[src/rtl/mem_access_pkg.sv]
// Shared codes for the data-memory access controller: access sizes, FSM state
// encodings, latched request fields and alignment helpers.
package mem_access_pkg;

    localparam logic [1:0] SIZE_B = 2'b00;
    localparam logic [1:0] SIZE_H = 2'b01;
    localparam logic [1:0] SIZE_W = 2'b10;

    localparam logic [1:0] ST_IDLE = 2'd0;
    localparam logic [1:0] ST_RD   = 2'd1;
    localparam logic [1:0] ST_WR   = 2'd2;
    localparam logic [1:0] ST_RESP = 2'd3;

    typedef struct packed {
        logic       write;
        logic [1:0] size;
        logic       zext;
    } req_ctl_t;

    // The reserved size code 2'b11 behaves as a full word.
    function automatic logic is_word(input logic [1:0] size);
        return (size == SIZE_W) || (size == 2'b11);
    endfunction

    function automatic logic is_misaligned(input logic [1:0] size, input logic [1:0] lo);
        return ((size == SIZE_H) && lo[0]) || (is_word(size) && (lo != 2'b00));
    endfunction

endpackage

[src/rtl/mem_lane_align.sv]
// Combinational lane steering: extracts and extends load data from a memory word and
// merges store data into the addressed byte/half lane for read-modify-write.
module mem_lane_align
    import mem_access_pkg::*;
#(
    parameter int BIG_ENDIAN = 0
) (
    input  logic [31:0] word,
    input  logic [1:0]  addr_lo,
    input  logic [1:0]  size,
    input  logic        zext,
    input  logic [31:0] wdata,
    output logic [31:0] load_data,
    output logic [31:0] store_word
);

    localparam bit BE = (BIG_ENDIAN != 0);

    logic [4:0]  shift;
    logic [31:0] shifted;

    // Byte/half lanes are brought down to bit 0 and then sign- or zero-extended.
    always_comb begin
        shift = 5'd0;
        case (size)
            SIZE_B:  shift = BE ? {~addr_lo, 3'b000} : {addr_lo, 3'b000};
            SIZE_H:  shift = BE ? {~addr_lo[1], 4'b0000} : {addr_lo[1], 4'b0000};
            default: shift = 5'd0;
        endcase
        shifted = word >> shift;
        case (size)
            SIZE_B:  load_data = {{24{shifted[7] & ~zext}}, shifted[7:0]};
            SIZE_H:  load_data = {{16{shifted[15] & ~zext}}, shifted[15:0]};
            default: load_data = word;
        endcase
    end

    genvar gi;
    generate
        for (gi = 0; gi < 4; gi++) begin : g_lane
            // K is the byte index (address offset) that lives at bit position 8*gi.
            localparam logic [1:0] K = 2'(BE ? (3 - gi) : gi);
            logic       sel;
            logic [7:0] src;
            always_comb begin
                sel = 1'b1;
                src = wdata[8*gi +: 8];
                case (size)
                    SIZE_B: begin
                        sel = (addr_lo == K);
                        src = wdata[7:0];
                    end
                    SIZE_H: begin
                        sel = (addr_lo[1] == K[1]);
                        src = (K[0] ^ BE) ? wdata[15:8] : wdata[7:0];
                    end
                    default: ;
                endcase
            end
            assign store_word[8*gi +: 8] = sel ? src : word[8*gi +: 8];
        end
    endgenerate

endmodule

[src/rtl/mem_access_ctrl.sv]
// Load/store sequencer for a word-wide data memory; sub-word stores use read-modify-write.
// Optional MEM_MISALIGN_TRAP_EN: misaligned half/word accesses respond with resp_err, no memory cycle.
module mem_access_ctrl
    import mem_access_pkg::*;
#(
    parameter int ADDR_W     = 32,
    parameter int BIG_ENDIAN = 0
) (
    input  logic              clk,
    input  logic              rst_n,
    input  logic              req_valid,
    output logic              req_ready,
    input  logic              req_write,
    input  logic [1:0]        req_size,
    input  logic              req_unsigned,
    input  logic [ADDR_W-1:0] req_addr,
    input  logic [31:0]       req_wdata,
    output logic              resp_valid,
    output logic [31:0]       resp_rdata,
    output logic              resp_err,
    output logic              memread,
    output logic              memwrite,
    output logic [ADDR_W-1:0] address,
    output logic [31:0]       writeData,
    input  logic [31:0]       readdata
);

    logic [1:0]        state_reg;
    logic [1:0]        state_next;
    logic [ADDR_W-1:0] addr_reg;
    req_ctl_t          ctl_reg;
    logic [31:0]       wdata_reg;
    logic [31:0]       word_reg;
    logic [31:0]       rdata_reg;
    logic [31:0]       align_word;
    logic [31:0]       load_data;
    logic [31:0]       store_word;

    // Loads extract straight from readdata; stores merge into the word captured in RD.
    assign align_word = (state_reg == ST_RD) ? readdata : word_reg;

    mem_lane_align #(
        .BIG_ENDIAN(BIG_ENDIAN)
    ) u_align (
        .word      (align_word),
        .addr_lo   (addr_reg[1:0]),
        .size      (ctl_reg.size),
        .zext      (ctl_reg.zext),
        .wdata     (wdata_reg),
        .load_data (load_data),
        .store_word(store_word)
    );

    always_comb begin
        state_next = state_reg;
        case (state_reg)
            ST_IDLE: begin
                if (req_valid) begin
`ifdef MEM_MISALIGN_TRAP_EN
                    if (is_misaligned(req_size, req_addr[1:0]))
                        state_next = ST_RESP;
                    else
`endif
                    if (req_write && is_word(req_size))
                        state_next = ST_WR;
                    else
                        state_next = ST_RD;
                end
            end
            ST_RD:   state_next = ctl_reg.write ? ST_WR : ST_RESP;
            ST_WR:   state_next = ST_RESP;
            default: state_next = ST_IDLE;
        endcase
    end

    always_ff @(posedge clk or negedge rst_n) begin
        if (!rst_n) begin
            state_reg <= ST_IDLE;
            addr_reg  <= '0;
            ctl_reg   <= '0;
            wdata_reg <= '0;
            word_reg  <= '0;
            rdata_reg <= '0;
        end else begin
            state_reg <= state_next;
            if ((state_reg == ST_IDLE) && req_valid) begin
                addr_reg  <= req_addr;
                ctl_reg   <= '{write: req_write, size: req_size, zext: req_unsigned};
                wdata_reg <= req_wdata;
            end
            if (state_reg == ST_RD)
                word_reg <= readdata;
            // resp_rdata only changes on the way into RESP, so it holds between responses.
            if ((state_next == ST_RESP) && (state_reg != ST_RESP))
                rdata_reg <= (state_reg == ST_RD) ? load_data : 32'd0;
        end
    end

`ifdef MEM_MISALIGN_TRAP_EN
    logic err_reg;
    always_ff @(posedge clk or negedge rst_n) begin
        if (!rst_n)
            err_reg <= 1'b0;
        else if ((state_next == ST_RESP) && (state_reg != ST_RESP))
            err_reg <= (state_reg == ST_IDLE);
    end
    assign resp_err = err_reg;
`else
    assign resp_err = 1'b0;
`endif

    assign req_ready  = (state_reg == ST_IDLE);
    assign resp_valid = (state_reg == ST_RESP);
    assign resp_rdata = rdata_reg;
    assign memread    = (state_reg == ST_RD);
    assign memwrite   = (state_reg == ST_WR);
    assign address    = {addr_reg[ADDR_W-1:2], 2'b00};
    assign writeData  = memwrite ? store_word : 32'd0;

endmodule
[config.mk]
export PLATFORM = ihp-sg13g2
export DESIGN_NAME = mem_access_ctrl
export DESIGN_NICKNAME = d
export VERILOG_FILES = /design/src/rtl/mem_access_pkg.sv /design/src/rtl/mem_lane_align.sv /design/src/rtl/mem_access_ctrl.sv
export SDC_FILE = /design/constraint.sdc
export NUM_CORES = 1
export LEC_CHECK = 0
export BUFFER_PORTS_ARGS = -buffer_cell sg13g2_buf_1
export CORE_AREA = 22 22 195 267
export DETAILED_ROUTE_END_ITERATION = 16
export DIE_AREA = 0 0 217 289
export GPL_ROUTABILITY_DRIVEN = 0
export GPL_TIMING_DRIVEN = 0
export HOLD_SLACK_MARGIN = 0.06
export PLACE_DENSITY = 0.55
export SLEW_MARGIN = 20
export SYNTH_ARGS = -nofsm -noshare
export SYNTH_HDL_FRONTEND = slang
export SYNTH_SLANG_ARGS = --single-unit
[constraint.sdc]
create_clock -name clk -period 3.51 [get_ports clk]
set_input_delay 0.702 -clock clk [delete_from_list [all_inputs] [get_ports clk]]
set_output_delay 0.702 -clock clk [all_outputs]
set_load 0.01 [all_outputs]
* After elaboration in Yosys (flattened, before gate mapping)
Index checks and enable logic that the tools add are counted.
** Word-level totals
- Output and inout port bits :: 101
- Input port bits :: 103
- Logic and storage cells :: 52
- Bits in registers :: 134
** Cells by class
- Bitwise gates (word level) :: 4
- Multiplexer cells :: 20
- Shift operators :: 1
- Reduce and logical (&&, ||, !) cells :: 8
- Equal/unequal tests :: 11
** Operator list (number)
- $mux W32 :: 3
- $pmux W32 S2 :: 1
- $mux W8 :: 6
- $shr A32 B5 Y16 :: 1
- $pmux W8 S2 :: 1
- $eq A2 B2 Y1 const B :: 7
- $pmux W5 S2 :: 1
- $pmux W1 S2 :: 4
- $eq A2 B1 Y1 const B :: 3
- $logic_not A2 Y1 :: 3
- $pmux W2 S3 :: 1
- $mux W2 :: 2
- $logic_and A1 B1 Y1 :: 3
- $and A1 B1 Y1 :: 2
- $ne A2 B2 Y1 const B :: 1
- $not A1 Y1 :: 2
- $reduce_or A2 Y1 :: 1
- $logic_or A1 B1 Y1 :: 1
- $mux W1 :: 1

* Depth between registers and ports, before layout
Gate-level depths: netlist (run 1).
- Depth after elaboration :: 8
- Gate-level depth with buffers :: 10
- Depth with buffers taken out :: 5

* Cells and area by module
A second synthesis (run 1) with hierarchy kept.
** Unflattened totals
- Cell total of the unflattened synthesis :: 715
- Area, all modules :: 13254.5 um2
** By module, submodules not included
- mem_access_ctrl :: area each 10578.5 um2, times used 1, seq. area each 6564.5 um2, cells each 472
- mem_lane_align :: area each 2675.9 um2, times used 1, seq. area each 0.0 um2, cells each 243

* Worst setup path after synthesis (run 1)
No wires, ideal clock.
- Path kind :: input to output
- Start point :: input port readdata[15]
- End point :: output port writeData[15]
- Setup slack :: 1.747 ns
- Cell stages on the path :: 4
- Path buffers :: 1
- Data arrival time :: 1.061 ns
- Data required time :: 2.808 ns
- Path through :: mux2_1 > buf_4 > nor2_1 > nor3_1
** On the way
- Longest elaborated chain between the ends :: 3
** RTL lines
- start: declaration :: line mem_access_ctrl.sv:25 : input logic [31:0] readdata
- $mux W32
- named net align_word[15] :: line mem_access_ctrl.sv:35 : logic [31:0] align_word;
- $mux W8 :: line mem_lane_align.sv:60 : assign store_word[8*gi +: 8] = sel ? src : word[8*gi +: 8];
- $mux W32 :: line mem_access_ctrl.sv:118 : assign writeData = memwrite ? store_word : 32'd0;
- end: declaration :: line mem_access_ctrl.sv:24 : output logic [31:0] writeData,
The timed path passes the listed nets, and every way through them passes these cells.

* Worst setup path in the final report (run 1)
- Start point :: register state_reg[1]
- End point :: output port writeData[18]
** On the way
- Longest elaborated chain between the ends :: 4
- Elaborated cells on any way between the ends :: 5
- Classes of those cells :: 2 x eq/ne; 3 x mux
** RTL lines
- start: declaration :: line mem_access_ctrl.sv:28 : logic [1:0] state_reg;
- start signal: assignment :: line mem_access_ctrl.sv:85 : state_reg <= state_next;
- $eq A2 B1 Y1 :: line mem_access_ctrl.sv:40 : assign align_word = (state_reg == ST_RD) ? readdata : word_reg;
- $mux W32
- named net align_word[18] :: line mem_access_ctrl.sv:35
- $mux W8 :: line mem_lane_align.sv:60
- $mux W32 :: line mem_access_ctrl.sv:118
The timed path passes the listed nets, and every way through them passes these cells.

==> run metrics, run 1 <==
multi-input logic area=0.004908 mm²; Pwr Density=516.3 mW/mm²; max-fanout violation count=1; Core Footprint=0.04180 mm²; number of global-route vias before repair=6,001; outcome=complete, but fails checks; worst hold slack=293.7 ps; Overflow after GRT=0; Max-Cap Viols=0; register area share after synthesis=52.87%; Hold Buf Count CTS=0; crit path DAT=2010 ps; Static Leak=1720 nW; clk_skew=20.05 ps; Row Count=64; worst r2r dst=addr_reg[6]; post-route antenna net violation count=0; Synth Area per Inst=19.22 µm²; Detailed Place HPWL=28,950 µm; largest net degree at the start of global routing=17; n_taps=0; CP max FO=8; antenna fix cells=0; cell family with the largest share of critical-path delay=buffers and inverters; total CTS buffers=49; maximum level of the CTS H-tree=5; Peak VDD IR=0.008371 V; most common cell after layout, fill and taps aside=buf_1; reg2reg path depth=10; endpoint type of the worst setup path=output port; routed length per placed instance=36.12 µm; number of synthesized register bits=134; worst endpoint required time=2810 ps; clock slew at reported path FFs=20 ps; number of fill cells=2,657; Post-CTS Setup Inserts=0; Syn Inst Count=646; Die X=217 µm; post-cts resize count=0; GRT Total Usage=7.437%; Slew Viols, Final=0; nature of the critical path startpoint=flip-flop; Vert. Die Dim=289 µm; Crit Path Category=reg2out; ys flop type=dfrbpq_1; TritonRoute pass-1 iters=4; Hold Crit Endpoint=resp_rdata[2]; Synth Cell Area=0.01242 mm²; Max Clock Freq=0.3686 GHz; DRC Markers=0; Starting Density=29.70%; worst hold stages=2; post-route setup slack=797.3 ps; ratio of cells with drive above 1 in the final layout=9.544%; initial antenna violation count=0; Routed WL=34,820 µm; # clock sinks=134; largest stage delay on the critical path=260 ps; post-route minimum period=2713 ps; HP Class=reg2reg; unrepaired setup endpoints after global routing=false; register area=0.006565 mm²; placed insts=909; Yosys Warn Count=1; post-synth cell types=31; die area=0.06271 mm²; CTS tree=built; Port Buf Inserts=200; post-synthesis mux area share=18.15%; Final setup viols=0; critical-path cell list=buf_8, nor2b_2, buf_8, buf_8, buf_1, buf_4, buf_1, mux2_1, a21oi_1, nor2_1, buf_1; DR iter-0 viols=348; root buf cell=buf_8; area delta synth->final=27.75%; worst reg2reg setup slack=1610 ps; FF-to-FF Start=state_reg[0]; Final Instance Count excl. Fillers=964; Slew HR=86.32%; final hold vios=0; post-synthesis compound-gate area fraction=10.01%; Tightest Pin Transition=343.1 ps; Crit-path slowest cell=mux2_1; xor/xnor share of the synthesized area=0%; most frequent cells in the layout=buf_1, dfrbpq_1, mux2_1; hold path startpoint=resp_rdata[2]; simple logic cell fraction of the synthesized area=11.37%; Vias=5,787; io pins=204; Final Cycle Share=77.29%; crit path buf inv count=7; failing checks=fanout limit; largest family of logic cells by synthesized area=multiplexers; pre-CTS WS=1177 ps; global-route wire length before repair=49,970 µm; Final #Nets=1,063; vias per cell=6.003; worst skew pair latency=380 ps; Clock Tree Buf Depth=3
-- tightest hold or removal path, cell delays in order, from the launching register on --
cell	delay, ps
dfrbpq_1	170
nand3_1	40
nand2b_1	40
-- cells in the mapped netlist, drive strengths merged (2+ instances only) --
library cell  instances  area share [%]
a21o                 11             1.1
inv                  12            0.54
buf                  85             7.0
a221oi               15             1.8
nand2b                6            0.53
a21oi                63             4.7
and2                 10            0.73
nand2                30             1.8
or2                   2            0.15
nor3                 18             1.4
nor2b                 3            0.28
a22oi                11            0.96
dfrbpq              134              53
mux2                122              18
o21ai                20             1.5
nand3                35             2.6
nor2                 66             3.9
-- per-stage QoR --
stage	cell area (µm²)	power [mW]	TNS [ps]	util [%]
4_1_cts	15860	8.259	0	37.95
5_1_grt	15860	8.653	0	37.95
3_3_place_gp	13880	6.206	-85270	33.21
2_1_floorplan	12430	5.204	0	-
3_5_place_dp	14330	6.317	0	34.27
6_report	15860	8.190	0	37.95
-- cell type report --
cell class                      count  area share (%)
Clock inverter                      6          0.2059
Inverter                           12          0.4232
Clock buffer                       49           9.482
Tie cell                            3          0.1373
Timing Repair Buffer              261           11.94
Buffer                             85           5.490
Sequential cell                   134           41.38
Multi-Input combinational cell    414           30.94
-- power breakdown --
part | total (mW) | switching, mW | internal, mW
clock network | 1.92 | 0.566 | 1.36
logic | 2.89 | 1.57 | 1.31
registers | 3.38 | 0.260 | 3.12
-- routing by layer --
layer   global-route usage [%]  routed length, µm
Metal5                       0                  0
Metal4                  0.2242               1452
Metal3                   11.24              15120
Metal2                   19.19              18250
-- cells by family after synthesis --
group / after synthesis
flip-flops: 134
other: 1
AND/OR/NAND/NOR: 171
AO/OA/AOI/OAI: 120
multiplexers: 123
buffers and inverters: 97
-- how the worst max path moves through the flow --
stage	from	to	slack, ps	depth (start not counted)
CTS	state_reg[1]	writeData[18]	770	11
global placement	rst_n	addr_reg[28]	-690	1
floorplan	readdata[15]	writeData[15]	1750	4
detailed placement	state_reg[1]	writeData[18]	1180	11
global route	state_reg[0]	writeData[20]	620	10
finish	state_reg[1]	writeData[18]	800	11
No activity file was read; power rests on OpenSTA's default activity.
==> run 2: changes to the inputs <==
- PLACE_DENSITY: 0.55 -> 0.57
- clock period: 3.51 -> 2.26 ns (I/O delays scaled with it)
==> run metrics, run 2 (synthesis results as in run 1) <==
outcome=complete, but fails checks; failing checks=fanout limit; most common cell after layout, fill and taps aside=buf_1; worst hold stages=2; Row Count=64; Crit Path Category=reg2out; post-route setup slack=99.48 ps; DR iter-0 viols=255; # clock sinks=134; Core Footprint=0.04180 mm²; routed length per placed instance=36.17 µm; Clock Tree Buf Depth=3; Static Leak=1717 nW; Max Clock Freq=0.4629 GHz; most frequent cells in the layout=buf_1, dfrbpq_1, mux2_1; antenna fix cells=0; area delta synth->final=28.49%; Starting Density=29.70%; Slew Viols, Final=0; number of fill cells=2,652; Max-Cap Viols=0; nature of the critical path startpoint=flip-flop; pre-CTS WS=198.3 ps; Routed WL=35,050 µm; Overflow after GRT=0; post-route minimum period=2161 ps; endpoint type of the worst setup path=output port; clk_skew=10.04 ps; CTS tree=built; TritonRoute pass-1 iters=4; DRC Markers=0; root buf cell=buf_8; Final Cycle Share=95.60%; die area=0.06271 mm²; FF-to-FF Start=state_reg[0]; worst reg2reg setup slack=330 ps; Slew HR=86.62%; Die X=217 µm; hold path startpoint=req_wdata[8]; unrepaired setup endpoints after global routing=true; Detailed Place HPWL=28,970 µm; Tightest Pin Transition=335.4 ps; CP max FO=8; Hold Crit Endpoint=wdata_reg[8]; final hold vios=0; crit path DAT=1710 ps; initial antenna violation count=0; Vias=5,783; maximum level of the CTS H-tree=5; reg2reg path depth=10; multi-input logic area=0.004941 mm²; number of global-route vias before repair=6,141; io pins=204; Final #Nets=1,068; HP Class=in2reg; final setup TNS=0 ps; worst r2r dst=addr_reg[4]; register area=0.006565 mm²; worst skew pair latency=380 ps; GRT Total Usage=7.495%; n_taps=0; largest net degree at the start of global routing=17; clock slew at reported path FFs=30 ps; final core occ=38.17%; vias per cell=5.968; ratio of cells with drive above 1 in the final layout=10.73%; total CTS buffers=49; Peak VDD IR=0.009347 V; placed insts=909; Vert. Die Dim=289 µm; Pwr Density=801.7 mW/mm²; post-route antenna net violation count=0; max-fanout violation count=1; Final setup viols=0; Port Buf Inserts=200; worst endpoint required time=1810 ps; global-route wire length before repair=50,120 µm; Final Instance Count excl. Fillers=969
==> run 2: cell count changes in the layout (fill, tap and decap cells not counted) <==
| cell | previous run | this run |
|---|---|---|
| nor3_2 | 2 | 5 |
| nor3_1 | 16 | 13 |
| buf_4 | 8 | 10 |
| a21oi_2 | 2 | 4 |
| buf_1 | 314 | 312 |
| a21oi_1 | 61 | 59 |
| buf_2 | 15 | 20 |
==> run 2: timing repair <==
item / 4_1_cts / 5_1_grt
pin swaps: 0 / 1
endpoints found under the setup margin: 13 / 26
setup buffers: 0 / 5
cloned: 0 / 0
hold buffers: 0 / 0
resized for setup: 3 / 11
==> run 2: critical path: stages, from the launching register on <==
cell	delay [ps]
dfrbpq_1	190
buf_2	90
buf_1	150
nand2b_1	110
buf_1	120
buf_1	100
buf_1	170
nor3_1	250
buf_1	160
==> run 2: per-stage QoR <==
step	hold WS [ps]	area, µm²	power, mW
global route	214.9	15960	13.52
CTS	233.3	15870	12.85
floorplan	291.9	12430	8.083
finish	262.1	15960	12.79
global placement	279.7	13880	9.625
detailed placement	292.5	14330	9.808
==> run 2: where the power goes <==
group	total, mW	internal [mW]	switching [mW]
clock network	2.99	2.10	0.885
logic	4.55	2.08	2.46
registers	5.25	4.85	0.407
total	12.8	9.04	3.75
==> run 2: layer usage <==
metal	vias to the layer above	GRT usage, %	wire (µm)
Metal2	2642	18.95	18310
Metal4	9	0.5676	1805
Metal3	145	11.37	14900
Metal5	-	0	28
Metal1	2987	-	-
==> run 2: area by class of cell <==
type                            instances  area share, %
Inverter                               12         0.4207
Timing Repair Buffer                  266          12.25
Buffer                                 85          5.458
Multi-Input combinational cell        414          30.96
Clock inverter                          6         0.2047
Clock buffer                           49          9.427
Sequential cell                       134          41.14
Tie cell                                3         0.1365
==> run 2: worst max-delay path by stage <==
stage | startpoint | end | slack, ps | depth (start not counted)
floorplan | state_reg[1] | writeData[18] | 900 | 8
global placement | rst_n | addr_reg[28] | -1710 | 1
detailed placement | state_reg[1] | writeData[18] | 200 | 11
CTS | state_reg[1] | writeData[18] | 3 | 11
global route | state_reg[0] | writeData[12] | -50 | 8
finish | state_reg[0] | writeData[12] | 100 | 8
==> run 3: changes to the inputs <==
- CORE_AREA: 22 22 195 267 -> 22 22 201 275
- DIE_AREA: 0 0 217 289 -> 0 0 223 297
- PLACE_DENSITY: 0.57 -> 0.56
- SYNTH_HIERARCHICAL: unset -> 1
==> run metrics, run 3 <==
Post-synth top cells=mux2_1, dfrbpq_1, o21ai_1; clk_skew=6.664 ps; Port Buf Inserts=200; register area=0.006570 mm²; Starting Density=29.76%; largest net degree at the start of global routing=17; GRT Total Usage=7.565%; routed length per placed instance=35.38 µm; crit path DAT=2410 ps; nature of the critical path startpoint=flip-flop; worst reg2reg setup slack=100 ps; Pwr Density=835.6 mW/mm²; Final #Nets=1,161; worst endpoint required time=2510 ps; largest stage delay on the critical path=210 ps; ys flop type=dfrbpq_1; CP max FO=8; most frequent cell after synthesis=mux2_1; TritonRoute pass-1 iters=5; Crit-path slowest cell=mux2_2; Die X=223 µm; Routed WL=37,570 µm; number of synthesized register bits=134; reg2reg path depth=16; Row Count=66; final setup TNS=0 ps; vias per cell=5.954; Tightest Pin Transition=389.7 ps; area delta synth->final=29.17%; antenna fix cells=0; final core occ=38.44%; register area share after synthesis=49.53%; GR Layer Usage Metal2=19.09%; Final Cycle Share=95.43%; GRT Metal3 Usage=11.72%; Synth Area per Inst=18.54 µm²; Overflow after GRT=0; Total Power=14.31 mW; critical-path cell list=nor2b_2, buf_8, buf_8, buf_4, buf_8, mux2_2, buf_1, mux2_1, a221oi_1, buf_4, buf_8, buf_2, o21ai_1, nor2b_1, a22oi_1, o21ai_1; Max Clock Freq=0.4637 GHz; Static Leak=1821 nW; post-synth cell types=29; FF-to-FF Start=state_reg[0]; n_taps=0; number of fill cells=2,842; final hold vios=0; total CTS buffers=49; Detailed Place HPWL=30,610 µm; Clock Tree Buf Depth=3; DRC Markers=0; worst skew pair latency=370 ps; endpoint type of the worst setup path=flip-flop; Crit Path Category=reg2reg; maximum level of the CTS H-tree=5; worst hold stages=2; most common cell after layout, fill and taps aside=buf_1; Peak VDD IR=0.01256 V; pre-CTS WS=-351.7 ps; post-route minimum period=2157 ps; post-synth top area share=49.53%; simple logic cell fraction of the synthesized area=9.103%; Synth area leader=dfrbpq_1; Vert. Die Dim=297 µm; multi-input logic area=0.005527 mm²; HP Class=in2reg; Final setup viols=0; worst r2r dst=resp_rdata[26]; Vias=6,323; io pins=204; Final Instance Area=0.01712 mm²; post-route setup slack=103.2 ps; post-route antenna net violation count=0; Slew Viols, Final=0; DP Area=0.01522 mm²; failing checks=fanout limit; Core Footprint=0.04455 mm²; Syn Inst Count=715; most frequent cells in the layout=buf_1, dfrbpq_1, mux2_1; post-synthesis mux area share=19.30%; max-fanout violation count=1; global-route wire length before repair=52,860 µm; CTS tree=built; largest family of logic cells by synthesized area=multiplexers; Metal4 GRT Util=0.1575%; initial antenna violation count=0; Synth area leaders=dfrbpq_1, mux2_1, o21ai_1, and2_1, a22oi_1; most frequent CP cell=buf_8; ratio of cells with drive above 1 in the final layout=12.71%; outcome=complete, but fails checks; die area=0.06623 mm²; hold path startpoint=req_addr[20]; xor/xnor share of the synthesized area=0%; Max-Cap Viols=0; Hold Crit Endpoint=addr_reg[20]; GR peak layer=Metal2; DR iter-0 viols=372; post-synthesis compound-gate area fraction=13.09%; root buf cell=buf_8; clock slew at reported path FFs=30 ps; # clock sinks=134; Slew HR=84.46%; number of global-route vias before repair=6,499; Synth Cell Area=0.01326 mm²; Yosys Warn Count=4
[run 3: layout make-up]
type / instances / area share, %
repair buffers: 290 / 13.14
plain buffers: 88 / 5.722
flip-flops and latches: 134 / 38.37
clock buffers: 49 / 8.785
inverters: 43 / 1.388
tie cells: 3 / 0.1272
clock inverters: 6 / 0.1907
multi-input cells: 449 / 32.28
[run 3: per-stage QoR]
stage / instances / hold slack, ps
global placement: 917 / 301.0
CTS: 1051 / 229.1
global route: 1062 / 216.2
finish: 1062 / 265.0
floorplan: 717 / 296.9
detailed placement: 986 / 303.7
[run 3: metal layers]
metal   wire [µm]  vias to the layer above
Metal1          -                     3242
Metal2      19560                     2896
Metal3      16420                      183
Metal4       1591                        2
Metal5          1                        -
[run 3: logic make-up after synthesis]
kind of cell,Yosys count
AND/OR/NAND/NOR,133
other,1
multiplexers,141
buffers and inverters,131
AO/OA/AOI/OAI,175
flip-flops,134
[run 3: report_power, final]
group,internal (mW),switching [mW]
registers,4.82,0.442
logic,3.03,3.00
clock network,2.10,0.902
[run 3: worst max-delay path by stage]
stage	start	to	slack, ps
6_report	state_reg[0]	resp_rdata[26]	100
4_1_cts	ctl_reg[2]	writeData[14]	0.2
2_1_floorplan	state_reg[0]	resp_rdata[21]	550
3_3_place_gp	rst_n	addr_reg[28]	-1680
5_1_grt	state_reg[0]	resp_rdata[30]	-30
3_5_place_dp	state_reg[0]	resp_rdata[30]	-350
[run 3: what timing repair did]
item / in CTS / in global routing
setup endpoints to repair: 56 / 43
resized for setup: 38 / 21
setup buffers: 10 / 10
hold buffers: 0 / 0
pin swaps: 3 / 2
[run 3: critical path, delay by kind of cell (launching register included)]
family                 cells  cell delay (ps)
buffers and inverters      8              850
AOI/OAI and AO/OA          4              430
muxes                      2              340
and+or+nand+nor            2              210
DFF                        1              200
